[config.mk]
export PLATFORM = ihp-sg13g2
export DESIGN_NAME = pc_fetch
export DESIGN_NICKNAME = d
export VERILOG_FILES = /design/src/rtl/pc_fetch_pkg.sv /design/src/rtl/pc_fetch_inc16.sv /design/src/rtl/pc_fetch.sv
export SDC_FILE = /design/constraint.sdc
export NUM_CORES = 1
export LEC_CHECK = 0
export ABC_AREA = 1
export BUFFER_PORTS_ARGS = -buffer_cell sg13g2_buf_4
export CORE_MARGIN = 20
export CORE_UTILIZATION = 40
export CTS_CLUSTER_DIAMETER = 60
export DETAILED_ROUTE_END_ITERATION = 7
export GPL_TIMING_DRIVEN = 0
export PLACE_DENSITY = 0.69
export SYNTH_ARGS = -nofsm -noshare
export SYNTH_HDL_FRONTEND = slang
export SYNTH_SLANG_ARGS = --single-unit
[constraint.sdc]
create_clock -name clk -period 1.45 [get_ports clk]
set_input_delay 0.145 -clock clk [delete_from_list [all_inputs] [get_ports clk]]
set_output_delay 0.145 -clock clk [all_outputs]
set_load 0.02 [all_outputs]
[src/rtl/pc_fetch_pkg.sv]
// Shared types for the Hack instruction-fetch stage.
// Holds FSM state encodings and the default reset vector.
package pc_fetch_pkg;

  typedef enum logic [1:0] {
    IDLE  = 2'd0,
    REQ   = 2'd1,
    VALID = 2'd2
  } state_t;

  localparam logic [15:0] RESET_VECTOR_DEF = 16'h0000;

endpackage

[src/rtl/pc_fetch_inc16.sv]
// 16-bit incrementer used for pc+1 (wraps modulo 2^16).
// Ports: in (16b), out = in + 1 (16b).
module inc16 (
  input  logic [15:0] in,
  output logic [15:0] out
);

  assign out = in + 16'd1;

endmodule

[src/rtl/pc_fetch.sv]
// Hack fetch stage: owns pc, fetches over ROM req/ack, delivers
// instr/instr_pc to the CPU over valid/ready, takes jump redirects.
// Ports: clk, reset (async high), jump/jump_addr, imem_req/addr/ack/data,
// instr_valid/ready, instr, instr_pc, pc, fetch_timeout (sticky).
module pc_fetch
  import pc_fetch_pkg::*;
#(
  parameter logic [15:0] RESET_VECTOR = RESET_VECTOR_DEF,
  parameter logic [7:0]  WAIT_LIMIT   = 8'd15
) (
  input  logic        clk,
  input  logic        reset,
  input  logic        jump,
  input  logic [15:0] jump_addr,
  output logic        imem_req,
  output logic [15:0] imem_addr,
  input  logic        imem_ack,
  input  logic [15:0] imem_data,
  output logic        instr_valid,
  input  logic        instr_ready,
  output logic [15:0] instr,
  output logic [15:0] instr_pc,
  output logic [15:0] pc,
  output logic        fetch_timeout
);

  state_t      state_q, state_d;
  logic [15:0] pc_q, pc_d;
  logic [15:0] instr_q, instr_d;
  logic [15:0] ipc_q, ipc_d;
  logic        valid_q, valid_d;
  logic        tout_q, tout_d;
  logic [7:0]  wcnt_q, wcnt_d;
  logic [15:0] pc_inc;

  inc16 u_inc (
    .in  (pc_q),
    .out (pc_inc)
  );

  always_comb begin
    state_d = state_q;
    pc_d    = pc_q;
    instr_d = instr_q;
    ipc_d   = ipc_q;
    valid_d = valid_q;
    tout_d  = tout_q;
    wcnt_d  = wcnt_q;
    if (jump) begin
      // Redirect wins; any coincident ROM data is dropped.
      pc_d    = jump_addr;
      valid_d = 1'b0;
      state_d = REQ;
      wcnt_d  = 8'd0;
    end else begin
      case (state_q)
        IDLE: state_d = REQ;
        REQ: begin
          if (imem_ack) begin
            instr_d = imem_data;
            ipc_d   = pc_q;
            pc_d    = pc_inc;
            valid_d = 1'b1;
            state_d = VALID;
            wcnt_d  = 8'd0;
          end else if (wcnt_q + 8'd1 == WAIT_LIMIT) begin
            // Flag the slow ROM but keep retrying the same address.
            tout_d = 1'b1;
            wcnt_d = 8'd0;
          end else begin
            wcnt_d = wcnt_q + 8'd1;
          end
        end
        VALID: begin
          if (instr_ready) begin
            valid_d = 1'b0;
            state_d = REQ;
          end
        end
        default: state_d = IDLE;
      endcase
    end
  end

  always_ff @(posedge clk or posedge reset) begin
    if (reset) begin
      state_q <= IDLE;
      pc_q    <= RESET_VECTOR;
      instr_q <= 16'h0000;
      ipc_q   <= 16'h0000;
      valid_q <= 1'b0;
      tout_q  <= 1'b0;
      wcnt_q  <= 8'd0;
    end else begin
      state_q <= state_d;
      pc_q    <= pc_d;
      instr_q <= instr_d;
      ipc_q   <= ipc_d;
      valid_q <= valid_d;
      tout_q  <= tout_d;
      wcnt_q  <= wcnt_d;
    end
  end

  assign imem_req      = (state_q == REQ);
  assign imem_addr     = pc_q;
  assign instr_valid   = valid_q;
  assign instr         = instr_q;
  assign instr_pc      = ipc_q;
  assign pc            = pc_q;
  assign fetch_timeout = tout_q;

endmodule

==> impl_metrics.py, run 1 <==
metrics = {
    "die": {
        "dieWidth_um": 153,
        "well_tap_count": 0,
        "fp-row-count": 29,
        "coreArea_um2": 12400,
        "initial_core_util_pct": 41.4,
        "boundaryPins": 104,
        "fp.dieArea_um2": 23400,
        "die_y_um": 153,
    },
    "grt": {
        "grt_max_degree": 17,
        "use_metal4_pct": 0,
        "grt_pass1_wl_um": 18400,
        "grt_pass1_vias": 2657,
        "antenna_found_initial": 0,
        "grtUsagemetal3_pct": 10.1,
        "grt_overflow": 0,
        "grt_util_metal2_pct": 19.8,
        "grt_usage_pct": 7.17,
        "busiest_layer": "Metal2",
    },
    "worst_setup_path": {
        "end_kind": "register",
        "r2r_slack_ns": 0.04,
        "critPathRequiredTime_ns": 1.67,
        "arrival_ns": 1.62,
        "crit_path_max_fanout": 3,
        "worstSetupPathType": "reg2reg",
        "cp-start-kind": "register",
        "r2r-start": "imem_addr[1]",
        "r2r_cells": 12,
        "worstReg2RegEnd": "imem_addr[15]",
    },
    "logic_synthesis": {
        "synth_comb_area_leader": "simple AND/OR/NAND/NOR gates",
        "syn_area_um2": 5110,
        "ys_warn_count": 1,
        "synth_area_leader_cell": "dfrbpq_1",
        "ys_types": 19,
        "synthTopCellsByArea": "dfrbpq_1 57%, nand2_1 9.4%, mux2_1 5.7%",
        "synth_nets": 354,
        "synthSimpleGateAreaFrac_pct": 21.5,
        "synth.avg_cell_area_um2": 16.1,
        "yosysSeqAreaShare_pct": 57.5,
        "postSynthCellCount": 317,
        "synth-seq-cells": 60,
        "synthXorXnorAreaFrac_pct": 0,
        "synth_compound_area_share_pct": 6.92,
        "synth.area.mux_share_pct": 5.68,
        "synth_top_area_share_pct": 57.5,
    },
    "cts": {
        "insertion_delay_ns": 0.33,
        "clkSinkCount": 60,
        "cts_buffers": 17,
        "root_buffer": "buf_4",
        "clk_pin_slew_worst_paths_ns": 0.03,
        "clockBufferDepth": 2,
        "cts_htree_levels": 4,
        "cts_tree": "done",
    },
    "final_layout": {
        "fillCellCount": 647,
        "antennaDiodeCount": 0,
        "stdcell_count": 494,
        "multi_input_area_um2": 1750,
        "register_area_um2": 2940,
        "syn_to_final_growth_pct": 48.7,
        "post-route-util_pct": 61.5,
        "layout.nets": 529,
        "drive_gt1_share_pct": 27.3,
    },
    "timing": {
        "period_needed_ns": 1.41,
        "drv_fanout": 1,
        "slew_headroom_pct": 90.1,
        "tightest_slew_ns": 0.247,
        "hold_viol_final": 0,
        "fin_crit_sh_pct": 96.9,
        "setup_viol": 0,
        "fin_setup_tns_ns": 0,
        "max_freq_mhz": 712,
        "finalClockSkew_ns": 0.00189,
        "drv_slew": 0,
        "rsz0062_at_grt": "true",
    },
    "outcome": {
        "status": "finished, violations left",
        "violations": "fanout limit",
    },
    "route": {
        "post_drt_wl_per_cell_um": 24.7,
        "via_count": 2643,
        "postRouteAntennaNets": 0,
        "drt_iter0_drc": 97,
        "wl_um": 12200,
        "via_per_inst": 5.35,
        "drc": 0,
        "drt_pass1_iterations": 4,
    },
    "hold_path": {
        "hold_start": "jump_addr[2]",
        "hold_depth": 3,
        "hold_end": "imem_addr[2]",
        "min_path_type": "in2reg",
    },
    "placement": {
        "io_buffers": 103,
        "dp_hpwl_um": 9570,
        "finalWeightedCongestion": 0.527,
        "dp.cells": 440,
    },
    "pwr": {
        "power.leakage_uw": 0.358,
        "ir_worst_vdd_mv": 24.5,
        "p_per_area_nw_per_um2": 686,
        "finalPower_uw": 5220,
    },
    "job": {
        "maxCapViolCount": 0,
    },
}
worst max-delay path by stage:
stage	from	endpoint	slack, ns	depth (start not counted)
after floorplan	imem_addr[1]	imem_addr[15]	0.0008	11
after global placement	reset	instr_pc[8]	-0.43	2
after detailed placement	imem_addr[1]	imem_addr[15]	-0.24	11
after CTS	imem_addr[1]	imem_addr[15]	-0.03	11
after global routing	imem_addr[1]	imem_addr[15]	-0.04	12
final	imem_addr[1]	imem_addr[15]	0.04	12
where the power goes:
part / internal (uW) / total, uW / switching, uW
combinational: 593 / 1160 / 566
sequential: 2620 / 2760 / 134
clock: 838 / 1300 / 464
registers in the layout (all words and copies together) (netlist names):
register / count
instr_pc: 16
wcnt_q: 8
instr: 16
fetch_timeout: 1
state_q: 2
instr_valid: 1
imem_addr: 16
cell usage in the layout (no fill, tap or decap), drive strengths merged, types with 5 or more instances in the layout:
master         n
buf          179
nand2         69
dfrbpq        60
inv           48
nand3         31
o21ai         27
dlygate4sd3   20
nor2          19
mux2          16
nor3           7
nand4          5
Yosys cell counts, drive strengths merged:
master and n:
nand4 5, nand3b 1, a21o 2, o21ai 27, buf 26, a21oi 4, inv 44, nor2 19
mux2 16, a221oi 1, nand2 69, nand2b 2, nor3 7, a22oi 3, nand3 31, dfrbpq 60
logic make-up after synthesis:
group                  after synthesis
buffers and inverters               70
muxes                               16
and+or+nand+nor                    134
DFF                                 60
AOI/OAI and AO/OA                   37
critical path, cell delays in order, from the launching register on:
cell	delay, ns
dfrbpq_2	0.20
nand2_2	0.07
nor3_2	0.13
nand4_1	0.11
buf_2	0.11
nor3_2	0.09
nand4_1	0.16
nor3_2	0.16
nand2_2	0.08
nand2_2	0.03
nand3_1	0.06
nand2_1	0.04
nand2_1	0.04
repair_timing:
action,CTS,global route
endpoints found under the hold margin,8,12
setup endpoints to repair,12,12
pin swaps,5,5
gates resized for setup,4,3
setup buffers,10,5
hold buffers,8,12
cloned,0,0
layer usage:
| metal | routed length (um) | share of wire [%] |
|---|---|---|
| Metal2 | 7070 | 58 |
| Metal3 | 4970 | 41 |
| Metal4 | 152 | 1.2 |
| Metal5 | 0 | 0 |
stage by stage:
| stage | hold WS [ns] | setup slack [ns] | cell area (um^2) |
|---|---|---|---|
| final | 0.0120 | 0.0449 | 7610 |
| after global routing | 0.00368 | -0.0410 | 7610 |
| after CTS | 0.00134 | -0.0302 | 7380 |
| after detailed placement | 0.285 | -0.244 | 6760 |
| after global placement | 0.279 | -0.426 | 6610 |
| after floorplan | 0.253 | 0.000818 | 5110 |
cell type report:
cell class              instances  area share (%)
inverters                      44            3.22
repair buffers                156            27.1
plain buffers                  26            2.48
multi-input cells             187            23.0
clock inverters                 4           0.286
flip-flops and latches         60            38.7
clock buffers                  17            5.15
Power figures use the tool's default switching activity.
==> run 2: changes to the inputs <==
--- a/config.mk
+++ b/config.mk
@@ -7,6 +7,7 @@
 export LEC_CHECK = 0
 export ABC_AREA = 1
 export BUFFER_PORTS_ARGS = -buffer_cell sg13g2_buf_4
+export CORE_ASPECT_RATIO = 1.5
 export CORE_MARGIN = 20
 export CORE_UTILIZATION = 40
 export CTS_CLUSTER_DIAMETER = 60
==> run 2 against run 1 <==
  * The flow still finishes with violations (fanout limit)
  * Final cell count decreased by 0.20%
  * Critical path depth decreased by 1
  * Die area rose by 0.80%
==> impl_metrics.py, run 2 (synthesis results as in run 1) <==
metrics = {
    "grt": {
        "grt_max_degree": 17,
        "antenna_found_initial": 0,
        "grt_overflow": 0,
        "busiest_layer": "Metal2",
        "use_metal4_pct": 0,
        "grt_util_metal2_pct": 20.2,
        "grt_pass1_vias": 2720,
        "grt_usage_pct": 7.33,
        "grtUsagemetal3_pct": 10.4,
        "grt_pass1_wl_um": 18500,
    },
    "timing": {
        "drv_slew": 0,
        "slew_headroom_pct": 89.5,
        "drv_fanout": 1,
        "hold_viol_final": 0,
        "period_needed_ns": 1.40,
        "finalClockSkew_ns": 0.00262,
        "max_freq_mhz": 715,
        "tightest_slew_ns": 0.264,
        "rsz0062_at_grt": "true",
        "setup_viol": 0,
        "fin_crit_sh_pct": 96.5,
    },
    "die": {
        "fp.dieArea_um2": 23600,
        "die_y_um": 178,
        "initial_core_util_pct": 41.9,
        "coreArea_um2": 12200,
        "boundaryPins": 104,
        "dieWidth_um": 132,
        "fp-row-count": 35,
        "well_tap_count": 0,
    },
    "worst_setup_path": {
        "critPathRequiredTime_ns": 1.66,
        "r2r-start": "imem_addr[1]",
        "crit_path_max_fanout": 3,
        "critical_path.startpoint": "imem_addr[1]",
        "worstSetupPathType": "reg2reg",
        "end_kind": "register",
        "cp-start-kind": "register",
        "arrival_ns": 1.61,
    },
    "final_layout": {
        "syn_to_final_growth_pct": 48.3,
        "drive_gt1_share_pct": 27.8,
        "fillCellCount": 617,
        "final_common_cell": "buf_4",
        "layout.nets": 528,
        "post-route-util_pct": 62.2,
        "layout_common_cells": "104 x buf_4, 66 x nand2_1, 58 x buf_1, 56 x dfrbpq_1, 45 x inv_1",
        "stdcell_count": 493,
        "antennaDiodeCount": 0,
    },
    "route": {
        "drt_pass1_iterations": 4,
        "drt_iter0_drc": 121,
        "via_count": 2629,
        "drc": 0,
        "postRouteAntennaNets": 0,
        "via_per_inst": 5.33,
        "wl_um": 12200,
        "post_drt_wl_per_cell_um": 24.8,
    },
    "pwr": {
        "p_per_area_nw_per_um2": 688,
        "p_clk_share_pct": 24.9,
        "power.leakage_uw": 0.354,
        "comb_power_share_pct": 22.3,
        "p_switching_uw": 1170,
        "intPower_uw": 4050,
        "swShare_pct": 22.4,
        "p_seq_share_pct": 52.8,
        "ir_worst_vdd_mv": 7.32,
    },
    "outcome": {
        "status": "finished, violations left",
        "violations": "fanout limit",
    },
    "cts": {
        "insertion_delay_ns": 0.33,
        "clk_pin_slew_worst_paths_ns": 0.03,
        "cts_htree_levels": 4,
        "root_buffer": "buf_4",
        "clockBufferDepth": 2,
        "cts_buffers": 17,
        "cts_tree": "done",
        "clkSinkCount": 60,
    },
    "placement": {
        "dp.cells": 440,
        "dp_hpwl_um": 9470,
        "finalWeightedCongestion": 0.554,
        "io_buffers": 103,
    },
    "hold_path": {
        "min_path_type": "in2reg",
        "hold_start": "jump_addr[8]",
    },
    "job": {
        "maxCapViolCount": 0,
    },
}
## run 2: timing repair
action | CTS | global route
hold buffers | 6 | 12
setup buffers | 14 | 2
resized for setup | 6 | 4
pin swaps | 4 | 4
setup endpoints to repair | 12 | 13
hold endpoints to repair | 6 | 12
## run 2: cell type report
cell class,count,area (um^2),share of cell area (%)
inverter,44,245,3.23
clock buffer,17,392,5.17
buffer,26,189,2.49
multi-input combinational,187,1750,23.1
sequential,60,2950,38.8
timing repair buffer,155,2040,26.9
clock inverter,4,21.8,0.287
## run 2: path summary, 6_finish.rpt
check | to | slack (ns) | cells after the start
setup / recovery | imem_addr[15] | 0.05 | 11
hold / removal | imem_addr[8] | 0.01 | 3
setup reg to reg | imem_addr[15] | 0.05 | 11
hold reg to reg | instr_pc[13] | 0.29 | 2
max in group asynchronous | imem_addr[10] | 0.60 | 6
min in group asynchronous | instr_pc[13] | 0.27 | 4
## run 2: power by group through the flow
stage | clock network (uW) | logic (uW) | registers, uW
4_1_cts | 1330 | 1150 | 2760
6_report | 1300 | 1160 | 2760
3_3_place_gp | 0 | 1090 | 2770
3_5_place_dp | 0 | 1120 | 2780
5_1_grt | 1400 | 1250 | 2780
2_1_floorplan | 0 | 347 | 2910
## run 2: per-layer routing
layer	up-vias	wire, um
Metal5	-	0
Metal1	1405	-
Metal3	40	5170
Metal2	1184	6770
Metal4	0	272
## run 2: stage by stage
stage / power [uW] / hold slack, ns / setup slack, ns / TNS, ns / instance area, um^2
final: 5220 / 0.0133 / 0.0506 / 0 / 7590
after global routing: 5440 / 0.00521 / -0.0427 / -0.0490 / 7590
after CTS: 5240 / 0.000668 / 0.00733 / 0 / 7380
after detailed placement: 3890 / 0.286 / -0.184 / -0.688 / 6760
after global placement: 3860 / 0.278 / -0.420 / -24.91 / 6610
after floorplan: 3260 / 0.253 / 0.000818 / 0 / 5110
## run 2: worst max-delay path: stages (launching register included)
cell      delay (ns)
dfrbpq_2        0.19
nand2_2         0.07
nor3_2          0.12
nand4_1         0.19
nor3_2          0.12
nand4_1         0.17
nor3_2          0.16
nand2_2         0.09
nand2_2         0.03
nand3_1         0.06
nand2_1         0.04
nand2_1         0.04
==> run 3: changes to the inputs <==
--- a/config.mk
+++ b/config.mk
@@ -6,14 +6,15 @@
 export NUM_CORES = 1
 export LEC_CHECK = 0
 export ABC_AREA = 1
-export BUFFER_PORTS_ARGS = -buffer_cell sg13g2_buf_4
+export BUFFER_PORTS_ARGS = -buffer_cell sg13g2_buf_1
 export CORE_ASPECT_RATIO = 1.5
 export CORE_MARGIN = 20
-export CORE_UTILIZATION = 40
+export CORE_UTILIZATION = 46
 export CTS_CLUSTER_DIAMETER = 60
+export CTS_CLUSTER_SIZE = 8
 export DETAILED_ROUTE_END_ITERATION = 7
 export GPL_TIMING_DRIVEN = 0
-export PLACE_DENSITY = 0.69
+export PLACE_DENSITY = 0.77
 export SYNTH_ARGS = -nofsm -noshare
 export SYNTH_HDL_FRONTEND = slang
 export SYNTH_SLANG_ARGS = --single-unit
==> run 3 against run 2 <==
  * Total power down 5.5%
  * Hold slack better by 0.0028 ns
  * Routed wire length down 3.0%
  * Worst setup slack worse by 0.022 ns
  * Clock skew up 0.0013 ns
  * Clock power about the same
  * Maximum frequency down 1.5%
  * Non-clock buffer count down 10
  * The flow still finishes with violations (fanout limit)
  * Clock-buffer cell count unchanged
  * First-iteration DRC count up 15%
  * Sequential share of layout area up 4.9 points
==> impl_metrics.py, run 3 (synthesis results as in run 1) <==
metrics = {
    "worst_setup_path": {
        "crit_path_max_fanout": 3,
        "critPathTopFamily": "simple AND/OR/NAND/NOR gates",
        "arrival_ns": 1.63,
        "path_buf_inv": 0,
        "worstSetupPathType": "reg2reg",
        "critPathRequiredTime_ns": 1.66,
        "cp-start-kind": "register",
        "end_kind": "register",
        "cpMaxStageDelayCell": "dfrbpq_2",
        "path_cells": "nand2_2 -> nor3_2 -> nand4_1 -> nor3_2 -> nand4_1 -> nor3_2 -> nand2_2 -> nand2_2 -> nand3_1 -> nand2_1 -> nand2_1",
        "max_stage_delay_ns": 0.19,
    },
    "final_layout": {
        "antennaDiodeCount": 0,
        "register_area_um2": 2950,
        "final_common_cell": "buf_1",
        "post-route-util_pct": 62.8,
        "drive_gt1_share_pct": 6.83,
        "layout_common_cells": "157 x buf_1, 66 x nand2_1, 56 x dfrbpq_1, 45 x inv_1, 31 x nand3_1",
        "layout.nets": 518,
        "fillCellCount": 554,
        "syn_to_final_growth_pct": 31.6,
        "multi_input_area_um2": 1760,
    },
    "grt": {
        "antenna_found_initial": 0,
        "grt_util_metal2_pct": 21.5,
        "grt_overflow": 0,
        "grt_max_degree": 17,
        "use_metal4_pct": 0.332,
        "busiest_layer": "Metal2",
        "grtUsagemetal3_pct": 10.7,
        "grt_pass1_wl_um": 18000,
        "grt_pass1_vias": 2642,
        "grt_usage_pct": 7.78,
    },
    "hold_path": {
        "min_path_type": "in2reg",
    },
    "timing": {
        "period_needed_ns": 1.42,
        "finalWorstSetupSlack_ns": 0.0290,
        "hold_viol_final": 0,
        "tightest_slew_ns": 0.252,
        "fin_crit_sh_pct": 98.0,
        "finalClockSkew_ns": 0.00389,
        "setup_viol": 0,
        "rsz0062_at_grt": "true",
        "max_freq_mhz": 704,
        "slew_headroom_pct": 90.0,
        "drv_slew": 0,
        "drv_fanout": 1,
    },
    "placement": {
        "place_ws_ns": -0.237,
        "finalWeightedCongestion": 0.543,
        "dp_hpwl_um": 9070,
        "io_buffers": 103,
    },
    "route": {
        "drt_iter0_drc": 139,
        "drc": 0,
        "postRouteAntennaNets": 0,
        "via_per_inst": 5.50,
        "post_drt_wl_per_cell_um": 24.5,
        "drt_pass1_iterations": 4,
        "via_count": 2657,
        "wl_um": 11800,
    },
    "outcome": {
        "violations": "fanout limit",
        "status": "finished, violations left",
    },
    "die": {
        "fp.dieArea_um2": 21300,
        "boundaryPins": 104,
        "dieWidth_um": 126,
        "well_tap_count": 0,
        "fp-row-count": 33,
        "die_y_um": 169,
        "initial_core_util_pct": 47.7,
        "coreArea_um2": 10700,
    },
    "pwr": {
        "ir_worst_vdd_mv": 5.41,
        "p_per_area_nw_per_um2": 733,
        "p_clk_share_pct": 26.4,
        "swShare_pct": 23.2,
        "p_seq_share_pct": 55.6,
        "intPower_uw": 3790,
        "p_switching_uw": 1150,
        "power.leakage_uw": 0.290,
        "comb_power_share_pct": 18.1,
    },
    "job": {
        "maxCapViolCount": 0,
    },
    "cts": {
        "clk_pin_slew_worst_paths_ns": 0.03,
        "insertion_delay_ns": 0.32,
        "cts_htree_levels": 4,
        "root_buffer": "buf_4",
        "cts_tree": "done",
        "clkSinkCount": 60,
        "cts_buffers": 17,
        "clockBufferDepth": 2,
    },
}
-- run 3: final timing paths --
| check | endpoint | slack, ns | from | cells past startpoint |
|---|---|---|---|---|
| max | imem_addr[15] | 0.03 | imem_addr[0] | 11 |
| min | imem_addr[4] | 0.02 | jump_addr[4] | 3 |
| max reg2reg | imem_addr[15] | 0.03 | imem_addr[0] | 11 |
| min reg2reg | fetch_timeout | 0.28 | fetch_timeout | 1 |
| max in group asynchronous | instr[14] | 0.67 | reset | 5 |
| min in group asynchronous | instr_pc[14] | 0.21 | reset | 3 |
-- run 3: routing by layer --
metal / part of all wire [%] / wire, um
Metal2: 57 / 6710
Metal3: 40 / 4720
Metal4: 3.5 / 411
Metal5: 0 / 0
-- run 3: repair_timing --
action / CTS / global route
endpoints found under the setup margin: 4 / 12
gates resized for setup: 5 / 4
hold buffers: 7 / 7
setup buffers: 7 / 1
pin swaps: 4 / 5
endpoints found under the hold margin: 7 / 7
-- run 3: worst min-delay path: stages --
cell and delay, ns:
buf_1 0.05, nand2_1 0.03, nand3_1 0.07
-- run 3: layout make-up --
| cell class | instances | area share [%] |
|---|---|---|
| Buffer | 26 | 2.80 |
| Clock buffer | 17 | 5.82 |
| Clock inverter | 4 | 0.324 |
| Inverter | 44 | 3.64 |
| Multi-Input combinational cell | 187 | 26.1 |
| Sequential cell | 60 | 43.8 |
| Timing Repair Buffer | 145 | 17.5 |
-- run 3: power by group through the flow --
stage / clock, uW / combinational (uW) / sequential (uW)
after global placement: 0 / 820 / 2750
after floorplan: 0 / 347 / 2910
after global routing: 1400 / 976 / 2770
after detailed placement: 0 / 853 / 2760
final: 1300 / 891 / 2740
after CTS: 1330 / 884 / 2740
-- run 3: stage by stage --
step | instances | cell area, um^2 | total power [uW] | TNS (ns) | hold slack, ns
floorplan | 317 | 5110 | 3260 | 0 | 0.253
global placement | 420 | 5860 | 3570 | -21.84 | 0.271
detailed placement | 440 | 6010 | 3610 | -0.629 | 0.275
CTS | 475 | 6600 | 4950 | -0.00743 | 0.000620
global route | 483 | 6730 | 5140 | -0.0477 | 0.00127
finish | 483 | 6730 | 4930 | 0 | 0.0161
